[src/rtl/uart_pkg.sv]
// uart_pkg: shared types and helpers for the UART receive path.
//   rx_state_e  - receiver FSM states
//   PAR_*       - parity mode encodings for the PARITY parameter
//   tick_div()  - rounded clock divisor for one oversample tick
package uart_pkg;

  typedef enum logic [2:0] {
    IDLE,
    START,
    DATA,
    PARITY,
    STOP,
    WAIT_IDLE
  } rx_state_e;

  localparam int PAR_NONE = 0;
  localparam int PAR_EVEN = 1;
  localparam int PAR_ODD  = 2;

  // round(clk_hz / (baud * os))
  function automatic int tick_div(input int clk_hz, input int baud, input int os);
    return (clk_hz + (baud * os) / 2) / (baud * os);
  endfunction

endpackage

[src/rtl/uart_sync_fifo.sv]
// uart_sync_fifo: first-word-fall-through FIFO.
//   clk, rst  - clock, async active-high reset
//   i_push    - write i_data (accepted when not full, or full with a pop)
//   i_pop     - read the head word (ignored while empty)
//   o_data    - head word, zero while empty
//   o_valid   - not empty
//   o_count   - occupancy 0..DEPTH
module uart_sync_fifo #(
  parameter int WIDTH = 8,
  parameter int DEPTH = 4
) (
  input  logic                     clk,
  input  logic                     rst,
  input  logic                     i_push,
  input  logic [WIDTH-1:0]         i_data,
  input  logic                     i_pop,
  output logic [WIDTH-1:0]         o_data,
  output logic                     o_valid,
  output logic [$clog2(DEPTH):0]   o_count
);

  localparam int AW = $clog2(DEPTH);

  logic [WIDTH-1:0] r_mem [DEPTH];
  logic [AW-1:0]    r_wr, r_rd;
  logic [AW:0]      r_count;
  logic             w_pop, w_push;

  assign w_pop  = i_pop && (r_count != '0);
  // Full FIFO still takes a push if the head leaves in the same cycle.
  assign w_push = i_push && ((r_count != (AW+1)'(DEPTH)) || w_pop);

  always_ff @(posedge clk or posedge rst) begin
    if (rst) begin
      r_wr    <= '0;
      r_rd    <= '0;
      r_count <= '0;
    end else begin
      if (w_push) r_wr <= r_wr + AW'(1);
      if (w_pop)  r_rd <= r_rd + AW'(1);
      case ({w_push, w_pop})
        2'b10:   r_count <= r_count + (AW+1)'(1);
        2'b01:   r_count <= r_count - (AW+1)'(1);
        default: ;
      endcase
    end
  end

  always_ff @(posedge clk) begin
    if (w_push) r_mem[r_wr] <= i_data;
  end

  assign o_valid = (r_count != '0);
  assign o_data  = o_valid ? r_mem[r_rd] : '0;
  assign o_count = r_count;

endmodule

[src/rtl/uart_rx_fifo.sv]
// uart_rx_fifo: oversampling UART receiver feeding a FWFT receive FIFO.
//   clk, rst     - system clock, async active-high reset
//   uart_rx      - asynchronous serial line, idle high
//   rx_data      - FIFO head word, valid while rx_valid
//   rx_valid     - FIFO not empty
//   rx_ready     - consumer pop strobe
//   fifo_count   - FIFO occupancy
//   frame_err    - pulse: a stop bit sampled low
//   parity_err   - pulse: parity mismatch
//   overrun      - pulse: good frame dropped because the FIFO was full
module uart_rx_fifo import uart_pkg::*; #(
  parameter int CLOCK_FREQ = 50000000,
  parameter int BAUD_RATE  = 115200,
  parameter int OVERSAMPLE = 16,
  parameter int DATA_BITS  = 8,
  parameter int PARITY     = 0,
  parameter int STOP_BITS  = 1,
  parameter int FIFO_DEPTH = 4
) (
  input  logic                          clk,
  input  logic                          rst,
  input  logic                          uart_rx,
  output logic [DATA_BITS-1:0]          rx_data,
  output logic                          rx_valid,
  input  logic                          rx_ready,
  output logic [$clog2(FIFO_DEPTH):0]   fifo_count,
  output logic                          frame_err,
  output logic                          parity_err,
  output logic                          overrun
);

  localparam int DIV = tick_div(CLOCK_FREQ, BAUD_RATE, OVERSAMPLE);
  localparam int TW  = $clog2(DIV + 1);
  localparam int SW  = $clog2(OVERSAMPLE);
  localparam int BW  = $clog2(DATA_BITS);
  localparam int M   = OVERSAMPLE / 2;

  rx_state_e           r_state;
  logic [1:0]          r_sync;
  logic                r_rx_prev;
  logic [TW-1:0]       r_tick_cnt;
  logic [SW-1:0]       r_s;
  logic [1:0]          r_samp;
  logic [DATA_BITS-1:0] r_shift;
  logic [BW-1:0]       r_bit_idx;
  logic                r_stop_cnt;
  logic                r_stop_bad;
  logic                r_par_bad;

  logic w_rx, w_start_edge, w_tick, w_mid, w_maj;
  logic w_pop, w_full, w_final, w_stop_bad, w_push;

  assign w_rx         = r_sync[1];
  assign w_start_edge = (r_state == IDLE) && r_rx_prev && !w_rx;
  assign w_tick       = (r_tick_cnt == TW'(DIV - 1));
  // Decision point of each bit: the third of the three mid-bit samples.
  assign w_mid        = w_tick && (r_s == SW'(M + 1));
  assign w_maj        = (r_samp[0] & r_samp[1]) | (r_samp[0] & w_rx) | (r_samp[1] & w_rx);
  assign w_pop        = rx_valid && rx_ready;
  assign w_full       = (fifo_count == ($clog2(FIFO_DEPTH)+1)'(FIFO_DEPTH));
  assign w_final      = (r_state == STOP) && w_mid && (r_stop_cnt == 1'(STOP_BITS - 1));
  assign w_stop_bad   = r_stop_bad | ~w_maj;
  assign w_push       = w_final && !w_stop_bad && !r_par_bad && (!w_full || w_pop);

  // 2-flop synchroniser; prev copy for falling-edge detection.
  always_ff @(posedge clk or posedge rst) begin
    if (rst) begin
      r_sync    <= 2'b11;
      r_rx_prev <= 1'b1;
    end else begin
      r_sync    <= {r_sync[0], uart_rx};
      r_rx_prev <= w_rx;
    end
  end

  // Tick generator and sample index; both realign to the start edge.
  always_ff @(posedge clk or posedge rst) begin
    if (rst) begin
      r_tick_cnt <= '0;
      r_s        <= '0;
      r_samp     <= 2'b11;
    end else begin
      if (w_start_edge || w_tick) r_tick_cnt <= '0;
      else                        r_tick_cnt <= r_tick_cnt + TW'(1);
      if (w_start_edge)      r_s <= '0;
      else if (w_tick)       r_s <= (r_s == SW'(OVERSAMPLE - 1)) ? '0 : r_s + SW'(1);
      if (w_tick && r_s == SW'(M - 1)) r_samp[0] <= w_rx;
      if (w_tick && r_s == SW'(M))     r_samp[1] <= w_rx;
    end
  end

  // State advances at each mid-bit; r_s keeps counting so the next
  // bit's mid point falls exactly one bit period later.
  always_ff @(posedge clk or posedge rst) begin
    if (rst) begin
      r_state    <= IDLE;
      r_shift    <= '0;
      r_bit_idx  <= '0;
      r_stop_cnt <= 1'b0;
      r_stop_bad <= 1'b0;
      r_par_bad  <= 1'b0;
      frame_err  <= 1'b0;
      parity_err <= 1'b0;
      overrun    <= 1'b0;
    end else begin
      frame_err  <= 1'b0;
      parity_err <= 1'b0;
      overrun    <= 1'b0;
      case (r_state)
        IDLE: if (w_start_edge) r_state <= START;
        START: begin
          r_bit_idx  <= '0;
          r_stop_cnt <= 1'b0;
          r_stop_bad <= 1'b0;
          r_par_bad  <= 1'b0;
          if (w_mid) r_state <= w_maj ? IDLE : DATA;
        end
        DATA: if (w_mid) begin
          r_shift <= {w_maj, r_shift[DATA_BITS-1:1]};
          if (r_bit_idx == BW'(DATA_BITS - 1)) begin
            if (PARITY != PAR_NONE) r_state <= uart_pkg::PARITY;
            else                    r_state <= STOP;
          end else begin
            r_bit_idx <= r_bit_idx + BW'(1);
          end
        end
        uart_pkg::PARITY: if (w_mid) begin
          r_par_bad <= w_maj != ((^r_shift) ^ (PARITY == PAR_ODD));
          r_state   <= STOP;
        end
        STOP: if (w_mid) begin
          if (w_final) begin
            if (w_stop_bad) begin
              frame_err <= 1'b1;
              r_state   <= WAIT_IDLE;
            end else begin
              r_state <= IDLE;
              if (r_par_bad)            parity_err <= 1'b1;
              else if (w_full && !w_pop) overrun   <= 1'b1;
            end
          end else begin
            r_stop_bad <= ~w_maj;
            r_stop_cnt <= 1'b1;
          end
        end
        WAIT_IDLE: if (w_rx) r_state <= IDLE;
        default: r_state <= IDLE;
      endcase
    end
  end

  uart_sync_fifo #(
    .WIDTH (DATA_BITS),
    .DEPTH (FIFO_DEPTH)
  ) u_fifo (
    .clk     (clk),
    .rst     (rst),
    .i_push  (w_push),
    .i_data  (r_shift),
    .i_pop   (rx_ready),
    .o_data  (rx_data),
    .o_valid (rx_valid),
    .o_count (fifo_count)
  );

endmodule

[config.mk]
export PLATFORM = ihp-sg13g2
export DESIGN_NAME = uart_rx_fifo
export DESIGN_NICKNAME = d
export VERILOG_FILES = /design/src/rtl/uart_pkg.sv /design/src/rtl/uart_sync_fifo.sv /design/src/rtl/uart_rx_fifo.sv
export SDC_FILE = /design/constraint.sdc
export NUM_CORES = 1
export LEC_CHECK = 0
export BUFFER_PORTS_ARGS = -buffer_cell sg13g2_buf_2
export CORE_ASPECT_RATIO = 1.2
export CORE_MARGIN = 35
export CORE_UTILIZATION = 60
export DETAILED_ROUTE_END_ITERATION = 7
export HOLD_SLACK_MARGIN = 0.03
export PLACE_DENSITY = 0.89
export SETUP_SLACK_MARGIN = 0.1
export SYNTH_ARGS = -nofsm -noshare
export SYNTH_HDL_FRONTEND = slang
export SYNTH_SLANG_ARGS = --single-unit
[constraint.sdc]
create_clock -name clk -period 2.2 [get_ports clk]
set_clock_uncertainty 0.15 [all_clocks]
set_input_delay 0 -clock clk [delete_from_list [all_inputs] [get_ports clk]]
set_output_delay 0 -clock clk [all_outputs]
set_load 0.05 [all_outputs]
### After elaboration in Yosys (flattened, before gate mapping)

Memory sizes are Yosys's and may differ from the RTL's.
Cells that the tools add are included.

| cells by class | value |
|---|---|
| add/subtract/negate cells | 7 |
| equal/unequal tests | 26 |
| mux-type cells | 45 |
| bitwise logic cells | 8 |
| reduce and logical (&&, ||, !) cells | 34 |

Operators by type and width:

| cell | count |
|---|---|
| 3-bit two-way mux | 11 |
| 1-bit two-way mux | 22 |
| 2-bit inequality test (second input constant) | 10 |
| 3-bit one-hot mux with 6 select lines | 1 |
| 1-bit logical AND | 13 |
| 3-bit equality test (second input constant) | 4 |
| 4-bit equality test (second input constant) | 3 |
| 4-bit two-way mux | 3 |
| 3-bit one-hot mux with 2 select lines | 2 |
| 2-bit nonzero test | 5 |
| 8-bit two-way mux | 1 |
| 8-bit AND reduction | 1 |
| 8-bit XOR reduction | 1 |
| 3-bit by 1-bit adder with 3-bit output (second input constant) | 2 |
| 3-bit by 2-bit equality test with 1-bit output (second input constant) | 2 |
| 1-bit one-hot mux with 2 select lines | 3 |
| 3-bit AND reduction | 2 |
| 5-bit by 1-bit adder with 5-bit output (second input constant) | 1 |
| 5-bit equality test (second input constant) | 1 |
| 1-bit logical NOT | 5 |
| 5-bit two-way mux | 1 |
| 2-bit by 1-bit adder with 2-bit output (second input constant) | 2 |
| 4-bit by 1-bit adder with 4-bit output (second input constant) | 1 |
| 4-bit by 3-bit equality test with 1-bit output (second input constant) | 1 |
| 14 further kinds | 22 |

| storage, ports and cells | value |
|---|---|
| register bits after elaboration | 41 |
| memory bits (writable) | 32 |
| input port bits | 4 |
| output and inout bits | 15 |
| memories kept | 1 |

Memory list:

| name | words | bits a word | rd ports | clocked after memory_dff | wr ports | RTL line | text |
|---|---|---|---|---|---|---|---|
| u_fifo.r_mem | 4 | 8 | 1 | 0 | 1 | uart_sync_fifo.sv:24 | `logic [WIDTH-1:0] r_mem [DEPTH];` |

### Logic depth before layout (Yosys ltp)

Gate-level depths: netlist (run 1).

| logic depth | value |
|---|---|
| depth in word-level cells | 12 |
| mapped depth | 9 |
| depth with buffers taken out | 6 |

### Modules after synthesis

From an unflattened synthesis (run 1), not the netlist that was laid out.

| unflattened totals | value |
|---|---|
| cells, all modules | 299 |
| area, all modules | 6,562.6 um^2 |

Modules (own cells, without submodules):

| module | instances | cells each | area each (um^2) | sequential area each (um^2) |
|---|---|---|---|---|
| uart_sync_fifo | 1 | 135 | 3,474.6 | 1,910.6 |
| uart_rx_fifo | 1 | 164 | 3,088.0 | 1,665.6 |

### Least setup slack after synthesis (run 1)

No wires, ideal clock.

| timing path | value |
|---|---|
| path kind | flip-flop to flip-flop |
| start point | register r_tick_cnt[2] |
| end point | memory u_fifo.r_mem[0][6] |
| library setup time | 122 ps |
| arrival | 1,410 ps |
| data required time | 1,928 ps |
| setup slack | 518 ps |
| stages on the path, launching flop included | 8 |
| buffers on the path | 1 |
| clock period less this slack | 1,682 ps |
| path through | dfrbpq_1 > nand2b_2 > nor4_2 > nand4_1 > buf_4 > or2_2 > nor3_2 > mux2_1 |

| on the way | value |
|---|---|
| cells in the longest elaborated chain, start to end | 10 |

RTL lines:

| element | RTL line | text |
|---|---|---|
| from (decl) | uart_rx_fifo.sv:41 | `logic [TW-1:0] r_tick_cnt;` |
| from (signal assigned) | uart_rx_fifo.sv:84 | `else r_tick_cnt <= r_tick_cnt + TW'(1);` |
| 5-bit equality test | uart_rx_fifo.sv:55 | `assign w_tick = (r_tick_cnt == TW'(DIV - 1));` |
| 1-bit logical AND | uart_rx_fifo.sv:57 | `assign w_mid = w_tick && (r_s == SW'(M + 1));` |
| 1-bit logical AND (2 in a row) | uart_rx_fifo.sv:61 | `assign w_final = (r_state == STOP) && w_mid && (r_stop_cnt == 1'(STOP_BITS - 1));` |
| 1-bit logical AND (3 in a row) | uart_rx_fifo.sv:63 | `assign w_push = w_final && !w_stop_bad && !r_par_bad && (!w_full \|\| w_pop);` |
| 1-bit logical AND | uart_sync_fifo.sv:31 | `assign w_push = i_push && ((r_count != (AW+1)'(DEPTH)) \|\| w_pop);` |
| 1-bit two-way mux | uart_sync_fifo.sv:50 | `if (w_push) r_mem[r_wr] <= i_data;` |
| 1-bit two-way mux (not written as such) | uart_sync_fifo.sv:50 |  |
| to (decl) | uart_sync_fifo.sv:24 |  |

No other way between the ends.

### Final worst setup path (run 1)

| timing path | value |
|---|---|
| start point | register r_tick_cnt[2] |
| end point | memory u_fifo.r_mem[2][7] |

Same word-level chain as after synthesis.

==> flow_summary_export.csv, run 1 <==
group,metric,value,unit
run_status,status,"finished, violations left",
run_status,violations,"max-fanout violations",
timing,max_slew.worst_pin.slew,416.6,ps
drt,firstDrtPassIters,4,
floorplanning,die_w,163.4,um
power,seq_power_share,0.621,
hold_path,hold_start,"r_sync[0]",
global_route,grt_max_degree,17,
clock_tree,cts_tree,"built",
power,combPwrFrac,0.085,
power,internal_power,2.591,mW
critical_path,crit_buf_inv,0,
timing,rsz0062_at_grt,"false",
drt,drtIter0Drc,164,
critical_path,required,2270,ps
placed_design,gp_congestion,0.4817,
timing,hold_violations,0,
critical_path,r2r-end,"u_fifo.r_mem[2][7]",
clock_tree,htreeDepth,4,
critical_path,crit_path_end_kind,"flip-flop",
cells_and_area,stdcell_count,366,
timing,fmax,515.3,MHz
timing,post-route-period-util,0.8822,
critical_path,crit_family,"simple AND/OR/NAND/NOR gates",
cells_and_area,fillers,407,
floorplanning,nWellTaps,0,
timing,drv_fanout,1,
power,p_sw,480.7,uW
hold_path,holdPathEnd,"r_sync[1]",
clock_tree,clkTransAtPathRegs,30,ps
floorplanning,fp-row-count,28,
critical_path,slowest_stage,"nor3_2",
drt,routed_wl,9323,um
yosys,synth_area,0.006287,mm2
cells_and_area,finish.instance_area,0.007132,mm2
yosys,ys_ff_latch,73,
drt,wl_per_cell,25.47,um
clock_tree,cts_root_buf,"buf_4",
yosys,ys_types,34,
clock_tree,insertion_delay,330,ps
critical_path,crit_chain,"nand2b_2 > nor4_2 > nand4_1 > or2_2 > nor3_2 > mux2_1",
placed_design,place_area,0.006637,mm2
timing,tns,0,ps
floorplanning,start_util,0.6379,
floorplanning,io_pins,19,
critical_path,path_class,"flip-flop to flip-flop",
global_route,grt_pass1_vias,2259,
timing,period_needed,1941,ps
drt,num_vias,2238,
critical_path,reg2reg_slack,260,ps
drt,viasPerCell,6.115,
critical_path,cp_slowest_stage_delay,340,ps
critical_path,crit_cells,6,
critical_path,start_kind,"flip-flop",
timing,max_slew_margin,0.8339,
job,maxCapViolCount,0,
critical_path,timing.rr.start,"r_tick_cnt[2]",
critical_path,worstPathArrival,2010,ps
power,netSwitchingFraction,0.1565,
hold_path,whs_path_depth,0,
global_route,overflow,0,
timing,drv_slew,0,
cells_and_area,n_antenna_cell,0,
global_route,track_usage,0.04438,
power,clock_power_share,0.294,
cells_and_area,syn_to_final_growth,13.45,%
clock_tree,cts_buffers,17,
cells_and_area,drive_gt1_frac,0.1148,
critical_path,cp_max_fo,8,
hold_path,hp-class,"flip-flop to flip-flop",
cells_and_area,fin_nets,365,
global_route,grt_pass1_wl,14720,um
yosys,avgSynthCellArea,21.83,um2
power,cellPowerDensity,430.6,mW/mm2
yosys,ys_warn_count,1,
floorplanning,die-area,0.02977,mm2
yosys,ys_seq_area_frac,0.5688,
power,leakagePower,216.8,nW
cells_and_area,finish.utilization,0.7237,
drt,drt.antenna.violating_nets,0,
clock_tree,cts_resized,0,
critical_path,worstRegToRegCells,6,
placed_design,io_buffers,18,
global_route,antenna_found_initial,0,
power,ir_drop,3.128,mV
placed_design,dp_hpwl,6912,um
yosys,postSynthCellCount,288,
clock_tree,cts_buffer_depth,2,
drt,drc,0,
timing,report.final.setup_viol,0,
placed_design,place_inst,338,
floorplanning,core,0.009856,mm2
clock_tree,clock_sinks,73,
floorplanning,die_h,182.1,um
## stage by stage
stage | hold WS, ps | power, mW | worst slack (ps)
after global routing | 55.94 | 3.150 | 129.2
after CTS | 49.72 | 3.082 | 262.9
after floorplan | -99.16 | 2.144 | 518.3
after global placement | -40.47 | 2.165 | 378.6
final | 47.58 | 3.071 | 259.2
after detailed placement | -39.09 | 2.174 | 286.1
## registers in the layout (all words and copies together), names as in the netlist, 2 cells and up
signal	flops
u_fifo.o_count	3
r_state	3
r_sync	2
r_tick_cnt	5
u_fifo.r_mem	32
r_samp	2
r_shift	8
u_fifo.r_rd	2
u_fifo.r_wr	2
r_bit_idx	3
r_s	4
## layer usage
| layer | GRT usage | wire length (um) | vias to the layer above | part of all wire |
|---|---|---|---|---|
| Metal5 | 0 | 0 | - | 0 |
| Metal4 | 0.0007359 | 407 | 0 | 0.044 |
| Metal3 | 0.05909 | 3379 | 74 | 0.36 |
| Metal2 | 0.1242 | 5536 | 980 | 0.59 |
| Metal1 | - | - | 1184 | - |
## how the worst max path moves through the flow
stage                                     to           from  slack [ps]
final                     u_fifo.r_mem[2][7]  r_tick_cnt[2]         260
after detailed placement  u_fifo.r_mem[0][1]  r_tick_cnt[2]         290
after CTS                 u_fifo.r_mem[2][7]  r_tick_cnt[2]         260
after global placement    u_fifo.r_mem[2][3]  r_tick_cnt[2]         380
after global routing      u_fifo.r_mem[0][1]  r_tick_cnt[2]         130
after floorplan           u_fifo.r_mem[0][6]  r_tick_cnt[2]         520
## layout make-up
cell class,count,area [um2],share of cell area
clock buffers,17,391.9,0.05495
clock inverters,7,38.10,0.005342
inverters,12,65.32,0.009158
multi-input cells,190,2506,0.3513
flip-flops and latches,73,3576,0.5014
tie cells,32,232.2,0.03256
repair buffers,35,323.0,0.04528
## cells in the mapped netlist, drive strengths merged
cell     n  area share
dfrbpq  73        0.57
mux2    46        0.13
o21ai   19       0.027
nand2   18       0.021
nor2    16       0.018
xnor2   16       0.037
and2    14       0.020
buf     12       0.021
inv     12       0.010
mux4     8       0.048
nor2b    8       0.012
nand3    6      0.0087
nor3     6       0.011
a21oi    5      0.0072
nor4     5       0.010
nand2b   4      0.0066
nand4    4      0.0069
xor2     4      0.0092
or2      3      0.0046
and3     2      0.0040
nand3b   2      0.0040
a221oi   1      0.0023
a22oi    1      0.0017
and4     1      0.0023
or3      1      0.0020
tiehi    1      0.0012
## kinds of logic after synthesis
kind of cell,count (synthesis),synth area share
compound gates,26,0.03867
xor+xnor,20,0.04618
buf+inv,24,0.03146
flops,73,0.5688
mux,54,0.1815
other cells,1,0.001154
simple gates,90,0.1322
## placed cells by master, fill, tap and decap left out, drive strengths merged, types with 5 or more instances in the layout
master   n
nor4     5
xnor2   16
nand3    6
mux2    46
tiehi   32
nor2b    8
a21oi    5
buf     48
and2    14
inv     19
nor3     6
mux4     8
dfrbpq  73
o21ai   19
nor2    16
nand2   18
## power groups by stage
stage	Sequential [mW]	Combinational (mW)	Clock (mW)
final	1.91	0.260	0.903
after detailed placement	1.92	0.251	0
after global routing	1.91	0.275	0.964
after global placement	1.92	0.245	0
after floorplan	1.91	0.237	0
after CTS	1.91	0.257	0.918
## repair_timing
action                                 4_1_cts  5_1_grt
endpoints found under the hold margin       15        0
setup buffers                                0        0
hold buffers                                 4        0
No activity file was read; power rests on OpenSTA's default activity.
==> run 2: changes to the inputs <==
GPL_TIMING_DRIVEN = 0   (was default)
==> run 2 against run 1 <==
Compared with the run above:
- the flow still finishes with violations (max-fanout violations)
- final cell count grew 3.8%
- largest cell class unchanged
- critical path depth grew 1
- total power grew 0.47%
- sequential share of layout area shrank 1.1 points
- sequential cell count is the same
- utilization grew 1.6 points
- critical endpoint is now u_fifo.r_mem[0][4]
- via count grew 1.2%
- sequential power is essentially flat
- highest routed layer unchanged
- register-to-register slack lost 20 ps
- first-iteration DRC count grew 3.7%
- critical path type unchanged
- wire length grew 1.6%
- worst setup slack lost 18 ps
==> flow_summary_export.csv, run 2 (same netlist as run 1, synthesis figures left out) <==
group,metric,value,unit
critical_path,crit_buf_inv,1,
floorplanning,die_h,182.1,um
floorplanning,die_w,163.4,um
cells_and_area,n_antenna_cell,0,
clock_tree,cts_buffer_depth,2,
critical_path,path_class,"flip-flop to flip-flop",
placed_design,io_buffers,17,
cells_and_area,largest_reg_flops,32,
clock_tree,cts_buffers,17,
placed_design,dp_hpwl,7117,um
timing,drv_slew,0,
critical_path,cp_slowest_stage_delay,340,ps
timing,drv_fanout,1,
power,cellPowerDensity,423.1,mW/mm2
global_route,grt_pass1_vias,2369,
timing,max_slew.worst_pin.slew,423.5,ps
critical_path,crit_path_end_kind,"flip-flop",
power,ir_drop,2.021,mV
drt,viasPerCell,5.961,
floorplanning,core,0.009856,mm2
global_route,grt_pass1_wl,15330,um
floorplanning,nWellTaps,0,
floorplanning,start_util,0.6379,
cells_and_area,mostFrequentLayoutCell,"dfrbpq_1",
cells_and_area,multi_input_area,0.002506,mm2
timing,max_slew_margin,0.8311,
drt,drc,0,
drt,drt.antenna.violating_nets,0,
floorplanning,io_pins,19,
placed_design,gp_congestion,0.4798,
clock_tree,htreeDepth,4,
cells_and_area,regArea,0.003576,mm2
clock_tree,clkTransAtPathRegs,30,ps
timing,rsz0062_at_grt,"false",
timing,post-route-period-util,0.8904,
drt,num_vias,2265,
critical_path,worstPathArrival,2020,ps
clock_tree,cts_resized,0,
critical_path,start_kind,"flip-flop",
timing,period_needed,1959,ps
timing,fmax,510.5,MHz
cells_and_area,fillers,389,
timing,hold_violations,0,
critical_path,timing.rr.start,"r_tick_cnt[2]",
cells_and_area,drive_gt1_frac,0.1289,
global_route,track_usage,0.04557,
cells_and_area,fin_nets,379,
run_status,status,"finished, violations left",
clock_tree,clock_sinks,73,
hold_path,hold_start,"r_sync[0]",
hold_path,hp-class,"flip-flop to flip-flop",
placed_design,place_area,0.006775,mm2
timing,report.final.setup_viol,0,
cells_and_area,finish.instance_area,0.007294,mm2
global_route,overflow,0,
critical_path,cp_max_fo,8,
timing,tns,0,ps
hold_path,whs_path_depth,0,
critical_path,reg2reg_slack,240,ps
drt,firstDrtPassIters,4,
clock_tree,cts_tree,"built",
drt,drtIter0Drc,170,
critical_path,required,2260,ps
critical_path,crit_chain,"nand2b_2 > nor4_2 > nand4_1 > buf_4 > or2_2 > nor3_2 > mux2_1",
cells_and_area,regMostFlops,"u_fifo.r_mem",
clock_tree,insertion_delay,330,ps
critical_path,r2r-end,"u_fifo.r_mem[0][4]",
global_route,grt_max_degree,17,
drt,routed_wl,9471,um
job,maxCapViolCount,0,
floorplanning,fp-row-count,28,
critical_path,crit_family,"simple AND/OR/NAND/NOR gates",
critical_path,worstRegToRegCells,7,
power,leakagePower,211.0,nW
cells_and_area,syn_to_final_growth,16.02,%
drt,wl_per_cell,24.92,um
hold_path,holdPathEnd,"r_sync[1]",
floorplanning,die-area,0.02977,mm2
critical_path,slowest_stage,"nor3_2",
cells_and_area,reg_top3,"u_fifo.r_mem: 32 flops, r_shift: 8 flops, r_tick_cnt: 5 flops",
clock_tree,cts_root_buf,"buf_4",
run_status,violations,"max-fanout violations",
global_route,antenna_found_initial,0,
cells_and_area,final_cell_mix,"73 x dfrbpq_1, 45 x mux2_1, 32 x tiehi, 20 x buf_1",
run 2: how the worst max path moves through the flow:
stage,from,to,slack [ps],depth (start not counted)
finish,r_tick_cnt[2],u_fifo.r_mem[0][4],240,7
global placement,r_tick_cnt[2],u_fifo.r_mem[2][4],220,7
floorplan,r_tick_cnt[2],u_fifo.r_mem[0][6],520,7
global route,r_tick_cnt[2],u_fifo.r_mem[0][4],110,7
detailed placement,r_tick_cnt[2],u_fifo.r_mem[2][6],250,7
CTS,r_tick_cnt[2],u_fifo.r_mem[0][4],220,7
run 2: per-stage QoR:
stage	power, mW	hold slack [ps]	setup WS, ps	utilization	instances
global route	3.177	50.62	105.9	0.7401	380
detailed placement	2.195	-37.74	253.4	0.6874	351
finish	3.086	47.90	241.1	0.7401	380
CTS	3.097	47.25	222.9	0.7377	379
global placement	2.175	-40.75	215.0	0.6764	336
floorplan	2.144	-99.16	518.3	-	319
run 2: cell type report:
type / count / share of cell area
multi-input cells: 190 / 0.3435
clock buffers: 17 / 0.05373
clock inverters: 7 / 0.005224
inverters: 12 / 0.008955
tie cells: 32 / 0.03184
flip-flops and latches: 73 / 0.4903
repair buffers: 37 / 0.04826
plain buffers: 12 / 0.01816
run 2: what timing repair did:
item	CTS	global route
endpoints found under the hold margin	16	0
endpoints found under the setup margin	0	2
hold buffers	4	0
setup buffers	0	1
run 2: report_power, final:
part	switching [mW]	internal [mW]
Clock	0.346	0.557
Sequential	0.0312	1.87
Combinational	0.110	0.175
run 2: layer usage:
| layer | GRT usage | routed length [um] |
|---|---|---|
| Metal5 | 0 | 0 |
| Metal4 | 0 | 177 |
| Metal3 | 0.06146 | 3448 |
| Metal2 | 0.1273 | 5846 |
==> run 3: changes to the inputs <==
CORE_UTILIZATION = 27   (was 60)
PLACE_DENSITY = 0.49   (was 0.89)
clock period = 2.5 ns   (was 2.2 ns; I/O delays follow)
==> run 3 against run 2 <==
Compared with the run above:
- the flow still finishes with violations (max-fanout violations)
- global-route usage is 1.7 points lower
- sequential share of layout area is 2.1 points lower
- die area is 67% higher
- critical path type unchanged
- combinational power is 13% lower
- register-to-register slack better by 180 ps
- sequential power is 12% lower
- critical endpoint is now u_fifo.r_mem[0][7]
- worst setup slack better by 180 ps
- clock power is 50% higher
==> flow_summary_export.csv, run 3 (same netlist as run 1, synthesis figures left out) <==
group,metric,value,unit
floorplanning,fp-row-count,43,
timing,hold_violations,0,
critical_path,worstPathArrival,2100,ps
timing,post-route-period-util,0.8305,
placed_design,dp_slack,384.7,ps
placed_design,io_buffers,17,
timing,report.final.setup_viol,0,
hold_path,holdPathEnd,"r_sync[1]",
drt,routed_wl,9893,um
timing,max_slew.worst_pin.slew,487.2,ps
clock_tree,clkTransAtPathRegs,30,ps
global_route,grt_pass1_vias,2314,
hold_path,whs_path_depth,0,
cells_and_area,drive_gt1_frac,0.1270,
cells_and_area,fin_nets,377,
clock_tree,cts_resized,0,
critical_path,start_kind,"flip-flop",
cells_and_area,fillers,1434,
clock_tree,insertion_delay,290,ps
timing,max_slew_margin,0.8057,
global_route,grt_pass1_wl,15560,um
hold_path,hp-class,"flip-flop to flip-flop",
run_status,violations,"max-fanout violations",
job,maxCapViolCount,0,
timing,drv_fanout,1,
clock_tree,htreeDepth,4,
timing,drv_slew,0,
cells_and_area,n_antenna_cell,0,
floorplanning,core,0.02263,mm2
hold_path,hold_start,"r_sync[0]",
critical_path,timing.rr.start,"r_tick_cnt[2]",
critical_path,r2r-end,"u_fifo.r_mem[0][7]",
cells_and_area,largest_reg_flops,32,
drt,drc,0,
global_route,antenna_found_initial,0,
drt,num_vias,2202,
drt,drt.antenna.violating_nets,0,
placed_design,gp_congestion,0.4776,
clock_tree,cts_setup_buffers,0,
clock_tree,clock_sinks,73,
power,seq_power_share,0.510,
power,netSwitchingFraction,0.1561,
cells_and_area,finish.utilization,0.3368,
critical_path,path_class,"flip-flop to flip-flop",
run_status,status,"finished, violations left",
timing,period_needed,2076,ps
global_route,grt_max_degree,17,
cells_and_area,syn_to_final_growth,21.21,%
cells_and_area,mostFrequentLayoutCell,"dfrbpq_1",
power,clock_power_share,0.414,
floorplanning,die_h,237.2,um
timing,worst_slack,423.8,ps
clock_tree,cts_root_buf,"buf_8",
power,power.total,3.274,mW
cells_and_area,regMostFlops,"u_fifo.r_mem",
power,internal_power,2.762,mW
power,cellPowerDensity,429.7,mW/mm2
critical_path,cp_max_fo,8,
global_route,track_usage,0.02826,
cells_and_area,final_cell_mix,"73 x dfrbpq_1, 45 x mux2_1, 32 x tiehi",
clock_tree,cts_buffer_depth,2,
power,p_sw,511.1,uW
placed_design,place_area,0.006768,mm2
drt,viasPerCell,5.825,
cells_and_area,finish.instance_area,0.007620,mm2
clock_tree,cts_tree,"built",
floorplanning,die_w,209.3,um
power,leakagePower,985.4,nW
placed_design,dp_hpwl,7345,um
power,combPwrFrac,0.076,
floorplanning,start_util,0.2779,
floorplanning,nWellTaps,0,
floorplanning,io_pins,19,
timing,rsz0062_at_grt,"false",
timing,fmax,481.6,MHz
drt,firstDrtPassIters,4,
critical_path,reg2reg_slack,420,ps
power,ir_drop,6.359,mV
drt,wl_per_cell,26.17,um
cells_and_area,regArea,0.003576,mm2
critical_path,required,2530,ps
cells_and_area,multi_input_area,0.002506,mm2
clock_tree,cts_buffers,17,
cells_and_area,reg_top3,"u_fifo.r_mem: 32 flops, r_shift: 8 flops, r_tick_cnt: 5 flops",
floorplanning,die-area,0.04964,mm2
global_route,overflow,0,
critical_path,worstRegToRegCells,7,
timing,tns,0,ps
critical_path,crit_path_end_kind,"flip-flop",
drt,drtIter0Drc,104,
-- run 3: changes by cell type in the layout (fill, tap and decap cells not counted), sizes merged --
cell  delta
buf      -2
-- run 3: final cells by class --
type,count,share of cell area
flip-flops and latches,73,0.4693
multi-input cells,190,0.3288
clock buffers,17,0.09833
repair buffers,35,0.04214
tie cells,32,0.03048
plain buffers,12,0.01738
inverters,12,0.008571
clock inverters,7,0.005000
-- run 3: worst max-delay path by stage --
stage / slack, ps / to / start / cells after the start
6_report: 420 / u_fifo.r_mem[0][7] / r_tick_cnt[2] / 7
5_1_grt: 270 / u_fifo.r_mem[2][2] / r_tick_cnt[2] / 7
4_1_cts: 370 / u_fifo.r_mem[2][7] / r_tick_cnt[2] / 7
3_5_place_dp: 380 / u_fifo.r_mem[2][7] / r_tick_cnt[2] / 7
3_3_place_gp: 390 / u_fifo.r_mem[2][7] / r_tick_cnt[2] / 7
2_1_floorplan: 820 / u_fifo.r_mem[0][6] / r_tick_cnt[2] / 7
-- run 3: per-layer routing --
layer	vias up	wire length, um	GRT usage
Metal5	-	0	0
Metal4	0	22	0
Metal2	973	5897	0.07518
Metal1	1216	-	-
Metal3	13	3973	0.04187
-- run 3: power by group through the flow --
stage | clock network (mW) | registers [mW] | logic (mW)
after floorplan | 0 | 1.68 | 0.208
after global placement | 0 | 1.68 | 0.236
after detailed placement | 0 | 1.69 | 0.247
after CTS | 1.38 | 1.67 | 0.251
after global routing | 1.43 | 1.67 | 0.266
final | 1.35 | 1.67 | 0.248
-- run 3: per-stage QoR --
stage,std cells,hold WS (ps)
after floorplan,319,-99.16
after global placement,336,-36.45
after global routing,378,46.43
final,378,42.11
after CTS,378,43.58
after detailed placement,350,-35.48
-- run 3: critical path: stages (launching register included) --
cell and delay, ps:
dfrbpq_1 210, nand2b_2 140, nor4_2 300, nand4_1 230
buf_4 130, or2_2 150, nor3_2 390, mux2_1 250
-- run 3: what timing repair did --
| item | in CTS | in global routing |
|---|---|---|
| endpoints found under the setup margin | 0 | 0 |
| endpoints found under the hold margin | 10 | 0 |
| hold buffers | 4 | 0 |
